<file path="config.mk">
export PLATFORM = asap7
export DESIGN_NAME = ge_ar
export DESIGN_NICKNAME = d
export VERILOG_FILES = /design/src/rtl/gear_pkg.sv /design/src/rtl/gear_subadder.sv /design/src/rtl/ge_ar.sv
export SDC_FILE = /design/constraint.sdc
export NUM_CORES = 1
export LEC_CHECK = 0
export ABC_AREA = 0
export BUFFER_PORTS_ARGS = -buffer_cell BUFx2_ASAP7_75t_R
export CAP_MARGIN = 40
export CORE_ASPECT_RATIO = 1.75
export CORE_MARGIN = 3
export CORE_UTILIZATION = 43
export CORNER = WC
export DETAILED_ROUTE_END_ITERATION = 7
export PLACE_DENSITY_LB_ADDON = 0.12
export SLEW_MARGIN = 10
export SYNTH_ARGS = -nofsm -noshare
export SYNTH_HDL_FRONTEND = slang
export SYNTH_SLANG_ARGS = --single-unit
</file>
<file path="constraint.sdc">
# times in ps, capacitances in fF
create_clock -name clk -period 420 [get_ports clk]
set_input_delay 0 -clock clk [delete_from_list [all_inputs] [get_ports clk]]
set_output_delay 0 -clock clk [all_outputs]
set_load 1 [all_outputs]
</file>
<file path="src/rtl/gear_pkg.sv">
// rtl/gear_pkg.sv - shared GeAr sizing functions and parameter legality check
package gear_pkg;

  function automatic int gear_len(input int r, input int p);
    return r + p;
  endfunction

  function automatic int gear_cnt(input int n, input int r, input int p);
    return (n - gear_len(r, p)) / r + 1;
  endfunction

  // Every sub-adder must land on whole R-bit result slices inside the word.
  function automatic bit gear_legal(input int n, input int r, input int p);
    if (r < 1 || p < 0) return 1'b0;
    if (gear_len(r, p) > n) return 1'b0;
    return ((n - gear_len(r, p)) % r) == 0;
  endfunction

endpackage

</file>
<file path="src/rtl/gear_subadder.sv">
// rtl/gear_subadder.sv - L-bit ripple-carry adder used as one GeAr sub-adder
module gear_subadder #(
  parameter int L = 8
) (
  input  logic [L-1:0] a,
  input  logic [L-1:0] b,
  input  logic         cin,
  output logic [L-1:0] sum,
  output logic         cout
);

  logic c;

  always_comb begin
    c   = cin;
    sum = '0;
    for (int i = 0; i < L; i++) begin
      sum[i] = a[i] ^ b[i] ^ c;
      c      = (a[i] & b[i]) | (c & (a[i] ^ b[i]));
    end
    cout = c;
  end

endmodule

</file>
<file path="src/rtl/ge_ar.sv">
// rtl/ge_ar.sv - registered GeAr approximate adder; GEAR_ERR_DETECT_EN adds ERR output
module ge_ar
  import gear_pkg::*;
#(
  parameter int N = 16,
  parameter int R = 2,
  parameter int P = 6
) (
  input  logic       clk,
  input  logic       rst,
  input  logic [N:1] A,
  input  logic [N:1] B,
  input  logic       CIN,
  output logic [N:1] SUM,
`ifdef GEAR_ERR_DETECT_EN
  output logic       ERR,
`endif
  output logic       COUT
);

  localparam int L = gear_len(R, P);
  localparam int K = gear_cnt(N, R, P);

  if (!gear_legal(N, R, P)) begin : g_illegal
    $fatal(1, "ge_ar: illegal N/R/P combination");
  end

  logic [N-1:0] a, b, sum_c;
  logic         cout_c;

  assign a = A;
  assign b = B;

  for (genvar i = 0; i < K; i++) begin : g_sub
    logic [L-1:0] s;
    logic         co;

    gear_subadder #(.L(L)) u_sub (
      .a   (a[i*R +: L]),
      .b   (b[i*R +: L]),
      .cin ((i == 0) ? CIN : 1'b0),
      .sum (s),
      .cout(co)
    );

    // Sub-adder 0 owns the whole low window; later ones contribute only their top R bits.
    if (i == 0) begin : g_first
      assign sum_c[L-1:0] = s;
    end else begin : g_rest
      assign sum_c[i*R+P +: R] = s[L-1 -: R];
      if (P > 0) begin : g_pred
        logic [P-1:0] unused_pred;
        assign unused_pred = s[P-1:0];
      end
    end

    if (i == K - 1) begin : g_last
      assign cout_c = co;
    end else begin : g_mid
      logic unused_co;
      assign unused_co = co;
    end
  end

`ifdef GEAR_ERR_DETECT_EN
  logic [N:0] exact;
  assign exact = {1'b0, a} + {1'b0, b} + {{N{1'b0}}, CIN};
`endif

  always_ff @(posedge clk) begin
    if (rst) begin
      SUM  <= '0;
      COUT <= 1'b0;
`ifdef GEAR_ERR_DETECT_EN
      ERR  <= 1'b0;
`endif
    end else begin
      SUM  <= sum_c;
      COUT <= cout_c;
`ifdef GEAR_ERR_DETECT_EN
      ERR  <= ({cout_c, sum_c} != exact);
`endif
    end
  end

endmodule

</file>
* Word-level counts from Yosys, hierarchy flattened
Index checks and enable logic that the tools add are counted.
** Word-level totals
- Word-level logic and storage cells :: 114
- Output and inout port bits :: 17
- Bits of input ports :: 35
- Flip-flop bits (word level) :: 17
** Operators by class
- Bitwise gates (word level) :: 112
** Operators with widths (count)
- $and 1x1->1 :: 48
- $or 1x1->1 :: 32
- $xor 1x1->1 :: 32

* Longest topological paths before layout
Gate-level depths: netlist of run 1.
- Word-level depth :: 16
- Mapped depth :: 14
- Gate-level depth less buffers :: 14

* By module
Synthesis of run 1 repeated with hierarchy kept, for this count alone.
** Unflattened totals
- Cell total of the unflattened synthesis :: 174
- Area, all modules :: 22.162 µm²
** By module, submodules not included
- gear_subadder :: cells each 24, times used 5, area an instance 2.799 µm², sequential area each 0.000 µm²
- ge_ar :: cells each 54, times used 1, area an instance 8.165 µm², sequential area each 4.957 µm²

* Least setup slack after synthesis of run 1
Ideal clock, no wire load.
- Kind :: input -> register
- From :: in B[1] (netlist name)
- To :: reg SUM[8] (netlist name)
- Data required time :: 391.7 ps
- Slack :: -62.9 ps
- Buffers on the path :: 0
- Arrival :: 454.6 ps
- Stages on the path :: 14
- Library setup time :: 28.3 ps
- Cell sequence :: FAx1 > INVx1 > FAx1 > INVx1 > FAx1 > INVx1 > FAx1 > INVx1 > FAx1 > INVx1 > FAx1 > FAx1 > XOR2x2 > AND2x2
** Between the ends
- Cells in the longest elaborated chain, start to end :: 16
- Elaborated cells between the ends (all ways) :: 17
- Those cells by class :: 17 x bitwise
** RTL lines
- from (decl) :: line ge_ar.sv:12 : input logic [N:1] B,
- $xor 1x1->1 :: line gear_subadder.sv:19 : c = (a[i] & b[i]) | (c & (a[i] ^ b[i]));
- $and 1x1->1 :: line gear_subadder.sv:19
- $or 1x1->1 (*) :: line gear_subadder.sv:19
- $and 1x1->1 (*) :: line gear_subadder.sv:19
- $or 1x1->1 (*) :: line gear_subadder.sv:19
- $and 1x1->1 (*) :: line gear_subadder.sv:19
- $or 1x1->1 (*) :: line gear_subadder.sv:19
- $and 1x1->1 (*) :: line gear_subadder.sv:19
- $or 1x1->1 (*) :: line gear_subadder.sv:19
- $and 1x1->1 (*) :: line gear_subadder.sv:19
- $or 1x1->1 (*) :: line gear_subadder.sv:19
- $and 1x1->1 (*) :: line gear_subadder.sv:19
- $or 1x1->1 (*) :: line gear_subadder.sv:19
- $and 1x1->1 (*) :: line gear_subadder.sv:19
- $or 1x1->1 (*) :: line gear_subadder.sv:19
- $xor 1x1->1 (*) :: line gear_subadder.sv:18 : sum[i] = a[i] ^ b[i] ^ c;
- to (signal assigned) :: line ge_ar.sv:78 : SUM <= sum_c;
- to (decl) :: line ge_ar.sv:14 : output logic [N:1] SUM,
Mark *: on every way between the ends. The rest lies on a longest branch, timed or not.
A chain may end at the register's enable or synchronous reset.

* Final worst setup path of run 1
Ends and elaborated chain as after synthesis.

==> impl_results.md, run 1 <==
* Leakage power total at 229 nW
* Final nets at 237
* CTS tree: built
* Final hold viol count at 0
* Vias in the first global route at 1,240
* Most common cell after layout, fill and taps aside: BUFx2
* Max Cap Viol at 0
* Dominant cells by area after synthesis: DFFHQNx1 34%, FAx1 17%, XOR2x2 9.8%, INVx1 9.5%, AND2x2 6.5%
* Die width at 10.4 um
* Worst vdd ir at 2.44 mV
* Top-area cell type share of the netlist area at 0.336
* Port-buffer cells at 51
* Worst-Margin Slew at 73.7 ps
* Worst-path clk slew at 45 ps
* Starting Density at 0.462
* H-tree depth at 1
* Wire length on M4 at 57 um
* Startpoint types: input port
* GRT Residual Overflow at 0
* Syn Area/Cell at 0.132 um2
* CTS Buffer Depth at 2
* Io pins at 52
* WL M3 at 153 um
* DP HPWL at 341 um
* Synthesized Nets at 159
* First-pass GRT wire length at 584 um
* Chip Height at 13.7 um
* Sequential-to-total area share from yosys stat at 0.336
* Total power at 0.116 mW
* Worst setup margin at -29.0 ps
* Post-Syn Instances at 112
* RSZ-0062 raised after global routing: true
* Final setup fails at 2
* Failing checks: negative setup slack
* Synth area leader: DFFHQNx1
* Largest net degree at the start of global routing at 11
* Vias at 1,087
* Final Max Tran Viols at 0
* GRT Total Usage at 0.0330
* Area Growth Syn to Fin at 51.7%
* Max Clk Rate at 2.23 GHz
* DR iter-0 viols at 21
* Setup crit start: B[1]
* Tcrit/Tclk final at 1.07
* Setup TNS at -41.2 ps
* Layout cell share with drive strength beyond 1 at 0.587
* Min-Delay Path Class: input port to register
* Ant. Diodes at 0
* Inserted Clock Buffers at 3
* Synthesis Warnings at 1
* Critical path class: input port to register
* Most frequent cells in the layout: 74 x BUFx2, 32 x INVx1, 17 x DFFHQNx1
* Clk sink count at 17
* Mapped cell area at 14.7 um2
* Die ar. at 143 um2
* Status: finished, violations left
* Site Rows at 27
* DRT M2 WL at 97 um
* Critical path required time at 465 ps
* Via density at 4.47
* Post-route DRC at 0
* Gpl congestion at 0.476
* Worst EP arrival at 494 ps
* CTS root buf: BUFx2
* Fin crit period at 449 ps
* FF+latch count, synth at 17
* Min-delay src: A[2]
* Crit Path Max Fanout at 1
* Power per Cell Area at 5170 nW/um2
* Netlist cell types at 19
* DRT Pass-1 Iters at 4
* Post-CTS Setup Inserts at 0
* Core ar. at 31.9 um2
* Routed WL at 371 um
* Antenna viol nets, final at 0
* Worst setup EP type: register
* Relative slew slack at 0.770
* DR WL/cell at 1.53 um
per-layer routing:
layer | part of all wire | global-route usage
M7 | 0 | 0
M5 | 0.17 | 0.0363
M4 | 0.15 | 0.0231
M6 | 0 | 0
M3 | 0.41 | 0.0589
M2 | 0.26 | 0.0468
critical path: stages:
cell	delay [ps]
BUFx12f	20
FAx1	31
INVx1	26
FAx1	34
INVx1	27
FAx1	33
INVx1	28
FAx1	35
INVx1	27
FAx1	34
INVx1	27
FAx1	45
FAx1	42
XOR2x2	57
AND2x2	28
layout make-up:
class / instances / area [um2]
clock buffers: 4 / 0.423
fillers: 182 / 9.52
multi-input cells: 62 / 8.31
repair buffers: 74 / 5.70
well taps: 54 / 1.57
flip-flops and latches: 17 / 4.96
inverters: 32 / 1.40
path summary, 6_finish.rpt:
path | slack (ps) | cells after the start | to
setup / recovery | -29 | 15 | SUM[8]
hold / removal | 3 | 4 | SUM[2]
where the power goes:
group          internal, mW  total (mW)  switching [mW]
combinational        0.0266      0.0451          0.0183
clock                0.0135      0.0247          0.0112
sequential           0.0446      0.0459         0.00123
total                0.0847       0.116          0.0307
what timing repair did:
action / CTS / global route
endpoints found under the hold margin: 9 / 1
resized for setup: 9 / 0
pin swaps: 0 / 1
hold buffers: 19 / 1
endpoints found under the setup margin: 2 / 3
Yosys cell counts:
cell and instances:
INVx1 32, DFFHQNx1 17, FAx1 12, AND2x2 11, NOR2x1 10, XOR2x2 9
MAJx2 3, AND3x1 2, AO221x2 2, OA211x2 2, OA21x2 2, OA22x2 2
XNOR2x2 2, AND4x1 1, AO21x1 1, AO22x1 1, AOI211x1 1, AOI22x1 1
BUFx2 1
registers in the layout (all words and copies together), names as in the netlist:
signal  cells
SUM        16
COUT        1
stage by stage:
stage          instance area [um2]  utilization  hold WS (ps)  std cells  worst slack, ps
2_1_floorplan                 14.7            -          21.7        112            -62.9
3_3_place_gp                  20.3        0.635          50.8        220             -107
3_5_place_dp                  20.3        0.635          51.8        220             -111
4_1_cts                       22.4        0.701          1.07        243            -33.1
5_1_grt                       22.4        0.701         0.183        243            -54.8
6_report                      22.4        0.701          3.03        243            -29.0
logic make-up after synthesis:
family,count (synthesis),synth area share
buf+inv,33,0.0999
xor+xnor,11,0.120
simple gates,24,0.143
fa+ha+maj,15,0.193
flops,17,0.336
compound gates,12,0.108
Note: power is estimated with default switching activity, not from simulation.
==> inputs of run 2 (changes only) <==
CTS_CLUSTER_SIZE = 12   (was default)
PLACE_DENSITY = 0.77   (was default)
PLACE_DENSITY_LB_ADDON = default   (was 0.12)
clock period = 380 ps   (was 420 ps; I/O delays follow)
==> run 2 against run 1 <==
  * The run still ends with negative setup slack unresolved
  * Critical path depth did not move
  * Critical endpoint unchanged
  * Flip-flop and latch count did not move
  * Count of clock-buffer cells in the layout did not move
  * Worst setup slack got worse by 48 ps
  * Sequential power rose by 10%
==> impl_results.md, run 2 (same netlist as run 1, synthesis figures left out) <==
* Startpoint types: input port
* Worst setup margin at -77.3 ps
* Post-route DRC at 0
* Gpl congestion at 0.458
* Worst-Margin Slew at 83.3 ps
* Most common cell after layout, fill and taps aside: BUFx2
* Failing checks: negative setup slack
* Max Clk Rate at 2.19 GHz
* Leakage power total at 235 nW
* Tcrit/Tclk final at 1.20
* DP HPWL at 348 um
* Hold-critical path endpoint: SUM[7]
* Worst Hold Depth at 4
* Io pins at 52
* Largest net degree at the start of global routing at 11
* DP Area at 20.4 um2
* Antenna viol nets, final at 0
* Port-buffer cells at 51
* Switch share at 0.269
* Final Max Tran Viols at 0
* Biggest regs: SUM: 16 flops, COUT: 1 flops
* Via density at 4.58
* Die width at 10.4 um
* Register with the most flip-flops: SUM
* Final setup fails at 3
* Fin area at 22.7 um2
* Layout cell share with drive strength beyond 1 at 0.596
* First-pass GRT wire length at 611 um
* Combinational share of power at 0.395
* Power per Cell Area at 5690 nW/um2
* Min-Delay Path Class: input port to register
* Vias in the first global route at 1,289
* DR WL/cell at 1.60 um
* Final hold viol count at 0
* CTS tree: built
* Critical path class: input port to register
* Min-delay src: A[7]
* Critical path required time at 426 ps
* Relative slew slack at 0.740
* Worst EP arrival at 503 ps
* Area Growth Syn to Fin at 53.9%
* Wire length on M4 at 50 um
* Die ar. at 143 um2
* DRT M2 WL at 98 um
* CTS root buf: BUFx2
* Crit Path Max Fanout at 1
* H-tree depth at 1
* GRT Residual Overflow at 0
* Chip Height at 13.7 um
* Sequential fraction of design power at 0.393
* Starting Density at 0.462
* Vias at 1,131
* Largest register FFs at 16
* Final nets at 241
* Clk sink count at 17
* Routed WL at 394 um
* Core ar. at 31.9 um2
* Total power at 0.129 mW
* Most frequent cells in the layout: 78 x BUFx2, 32 x INVx1, 17 x DFFHQNx1
* Switch Pwr at 0.0347 mW
* Fin crit period at 457 ps
* Post-CTS Setup Inserts at 0
* Worst vdd ir at 2.40 mV
* Status: finished, violations left
* Ant. Diodes at 0
* CTS Buffer Depth at 2
* Worst setup EP type: register
* Inserted Clock Buffers at 3
* WL M3 at 184 um
* Max Cap Viol at 0
* GRT Total Usage at 0.0346
* Clock power share at 0.212
* DR iter-0 viols at 33
* Site Rows at 27
* Internal at 0.0942 mW
* RSZ-0062 raised after global routing: true
* Worst-path clk slew at 43 ps
* DRT Pass-1 Iters at 2
-- run 2: changes by cell type in the layout (fill, tap and decap cells not counted), sizes merged --
cell,before,now
BUF,78,82
-- run 2: layer usage --
metal	GRT usage	share of wire	vias to the layer above
M1	-	-	470
M2	0.0440	0.25	559
M3	0.0708	0.47	67
M4	0.0200	0.13	35
M5	0.0361	0.15	0
M6	0	0	0
M7	0	0	-
-- run 2: worst max-delay path, stage by stage --
cell and delay (ps):
BUFx12f 20, FAx1 35, INVx1 28, FAx1 35
INVx1 28, FAx1 36, INVx1 27, FAx1 36
INVx1 27, FAx1 33, INVx1 26, FAx1 44
FAx1 43, XOR2x2 57, AND2x2 28
-- run 2: layout make-up --
class / instances / area (um2)
fillers: 163 / 9.20
multi-input cells: 62 / 8.31
repair buffers: 78 / 6.02
flip-flops and latches: 17 / 4.96
well taps: 54 / 1.57
inverters: 32 / 1.40
clock buffers: 4 / 0.423
-- run 2: stage by stage --
| stage | TNS, ps | hold slack (ps) | util | setup slack (ps) | cells |
|---|---|---|---|---|---|
| 6_report | -146 | 6.05 | 0.711 | -77.3 | 247 |
| 5_1_grt | -220 | 5.64 | 0.711 | -99.9 | 247 |
| 4_1_cts | -132 | 4.88 | 0.716 | -72.2 | 249 |
| 3_5_place_dp | -440 | 50.5 | 0.640 | -156 | 222 |
| 3_3_place_gp | -396 | 49.6 | 0.640 | -146 | 222 |
| 2_1_floorplan | -219 | 21.7 | - | -103 | 112 |
-- run 2: what timing repair did --
item | in CTS | in global routing
resized for setup | 10 | 0
setup endpoints to repair | 3 | 5
hold buffers | 23 | 0
gates cloned | 0 | 0
pin swaps | 0 | 2
hold endpoints to repair | 9 | 0
-- run 2: power by group through the flow --
stage | sequential, mW | combinational [mW] | clock, mW
2_1_floorplan | 0.0523 | 0.0284 | 0
3_3_place_gp | 0.0524 | 0.0444 | 0
3_5_place_dp | 0.0525 | 0.0451 | 0
6_report | 0.0507 | 0.0510 | 0.0274
4_1_cts | 0.0508 | 0.0522 | 0.0277
5_1_grt | 0.0511 | 0.0543 | 0.0287
-- run 2: how the worst max path moves through the flow --
stage,to,from,slack [ps]
final,SUM[8],B[1],-77
after floorplan,SUM[8],B[1],-103
after global placement,SUM[8],B[1],-146
after CTS,SUM[8],B[1],-72
after global routing,SUM[8],B[1],-100
after detailed placement,SUM[8],B[1],-156
==> inputs of run 3 (changes only) <==
CORE_MARGIN = 1   (was 3)
==> run 3 against run 2 <==
  * Count of clock-buffer cells in the layout stayed put
  * Critical endpoint unchanged
  * First-iteration DRC count is 36% lower
  * Clock power shrank 25%
  * The run still ends with negative setup slack unresolved
  * Global-route usage increased by 3.0 points
==> impl_results.md, run 3 (same netlist as run 1, synthesis figures left out) <==
* Gpl congestion at 0.494
* Final non-filler cell total at 248
* Worst-Margin Slew at 72.0 ps
* Max Cap Viol at 0
* Clock power share at 0.168
* Final hold viol count at 0
* Port-buffer cells at 51
* DRT M2 WL at 78 um
* Antenna viol nets, final at 0
* Combinational share of power at 0.414
* Switch Pwr at 0.0339 mW
* Io pins at 52
* DP HPWL at 253 um
* Startpoint types: input port
* Worst setup margin at -68.9 ps
* Most common cell after layout, fill and taps aside: BUFx2
* Worst-path clk slew at 45 ps
* RSZ-0062 raised after global routing: true
* Clk sink count at 17
* CTS tree: built
* WL M3 at 170 um
* Final nets at 240
* Site Rows at 28
* Layout cell share with drive strength beyond 1 at 0.594
* Die width at 6.43 um
* H-tree depth at 1
* Worst vdd ir at 2.40 mV
* Leakage power total at 231 nW
* Final setup fails at 3
* CTS root buf: BUFx2
* Relative slew slack at 0.775
* Vias in the first global route at 1,244
* Chip Height at 9.74 um
* Power per Cell Area at 5390 nW/um2
* GRT Residual Overflow at 0
* Final Max Tran Viols at 0
* First-pass GRT wire length at 514 um
* Biggest regs: SUM: 16 flops, COUT: 1 flops
* DRT Pass-1 Iters at 2
* Failing checks: negative setup slack
* Internal at 0.0875 mW
* Vias at 1,118
* Post-route DRC at 0
* Core ar. at 33.1 um2
* Sequential fraction of design power at 0.417
* Status: finished, violations left
* Worst EP arrival at 494 ps
* Setup TNS at -122 ps
* Routed WL at 297 um
* Crit Path Max Fanout at 1
* CTS Buffer Depth at 2
* Die ar. at 62.6 um2
* Largest register FFs at 16
* GRT Total Usage at 0.0643
* Switch share at 0.279
* Ant. Diodes at 0
* Register with the most flip-flops: SUM
* Setup crit start: B[1]
* Area Growth Syn to Fin at 53.1%
* Wire length on M4 at 19 um
* Placed insts at 224
* Critical path class: input port to register
* Fin area at 22.6 um2
* Starting Density at 0.446
* DP Area at 20.5 um2
* DR WL/cell at 1.20 um
* Most frequent cells in the layout: 76 x BUFx2, 32 x INVx1, 17 x DFFHQNx1
* Largest net degree at the start of global routing at 10
* Max Clk Rate at 2.23 GHz
* DR iter-0 viols at 21
* Fin crit period at 449 ps
* Tcrit/Tclk final at 1.18
* Total power at 0.122 mW
* Worst Hold Depth at 4
* Inserted Clock Buffers at 3
* Critical path required time at 425 ps
* Via density at 4.51
* Worst setup EP type: register
* Min-delay src: A[7]
* Min-Delay Path Class: input port to register
* Pre-CTS setup slack at -155 ps
==> run 3: cell count changes in the layout (fill, tap and decap cells not counted) <==
cell    delta
BUFx2      -2
BUFx3      +2
BUFx10     -1
==> run 3: area by class of cell <==
class,instances,area [um2]
multi-input combinational,62,8.31
inverter,32,1.40
fill,199,10.5
sequential,17,4.96
timing repair buffer,77,5.98
tap,56,1.63
clock buffer,4,0.292
==> run 3: stage by stage <==
| stage | hold WS, ps | util |
|---|---|---|
| finish | 4.88 | 0.683 |
| global route | 2.85 | 0.683 |
| CTS | 2.95 | 0.679 |
| detailed placement | 50.3 | 0.619 |
| global placement | 49.4 | 0.619 |
| floorplan | 21.7 | - |
==> run 3: what timing repair did <==
item | in CTS | in global routing
hold endpoints to repair | 9 | 0
pin swaps | 0 | 6
endpoints found under the setup margin | 3 | 4
hold buffers | 19 | 0
setup buffers | 0 | 1
gates resized for setup | 9 | 3
==> run 3: path summary, 6_finish.rpt <==
check     end
min    SUM[7]
max    SUM[8]
==> run 3: critical path, cell delays in order <==
cell     delay [ps]
BUFx12f          20
FAx1             31
INVx1            27
FAx1             35
INVx1            28
FAx1             36
INVx1            28
FAx1             34
INVx1            26
FAx1             33
INVx1            26
FAx1             44
FAx1             42
XOR2x2           56
AND2x2           28
==> run 3: routing by layer <==
layer / vias to the layer above / part of all wire / global-route usage
M7: - / 0 / 0
M5: 0 / 0.094 / 0.0467
M2: 565 / 0.26 / 0.101
M4: 29 / 0.064 / 0.0154
M1: 468 / - / -
M3: 56 / 0.57 / 0.146
M6: 0 / 0 / 0
==> run 3: power by group through the flow <==
stage	sequential, mW	clock, mW	combinational [mW]
6_report	0.0508	0.0205	0.0504
5_1_grt	0.0510	0.0221	0.0533
4_1_cts	0.0508	0.0206	0.0502
3_5_place_dp	0.0525	0	0.0444
3_3_place_gp	0.0524	0	0.0436
2_1_floorplan	0.0523	0	0.0284
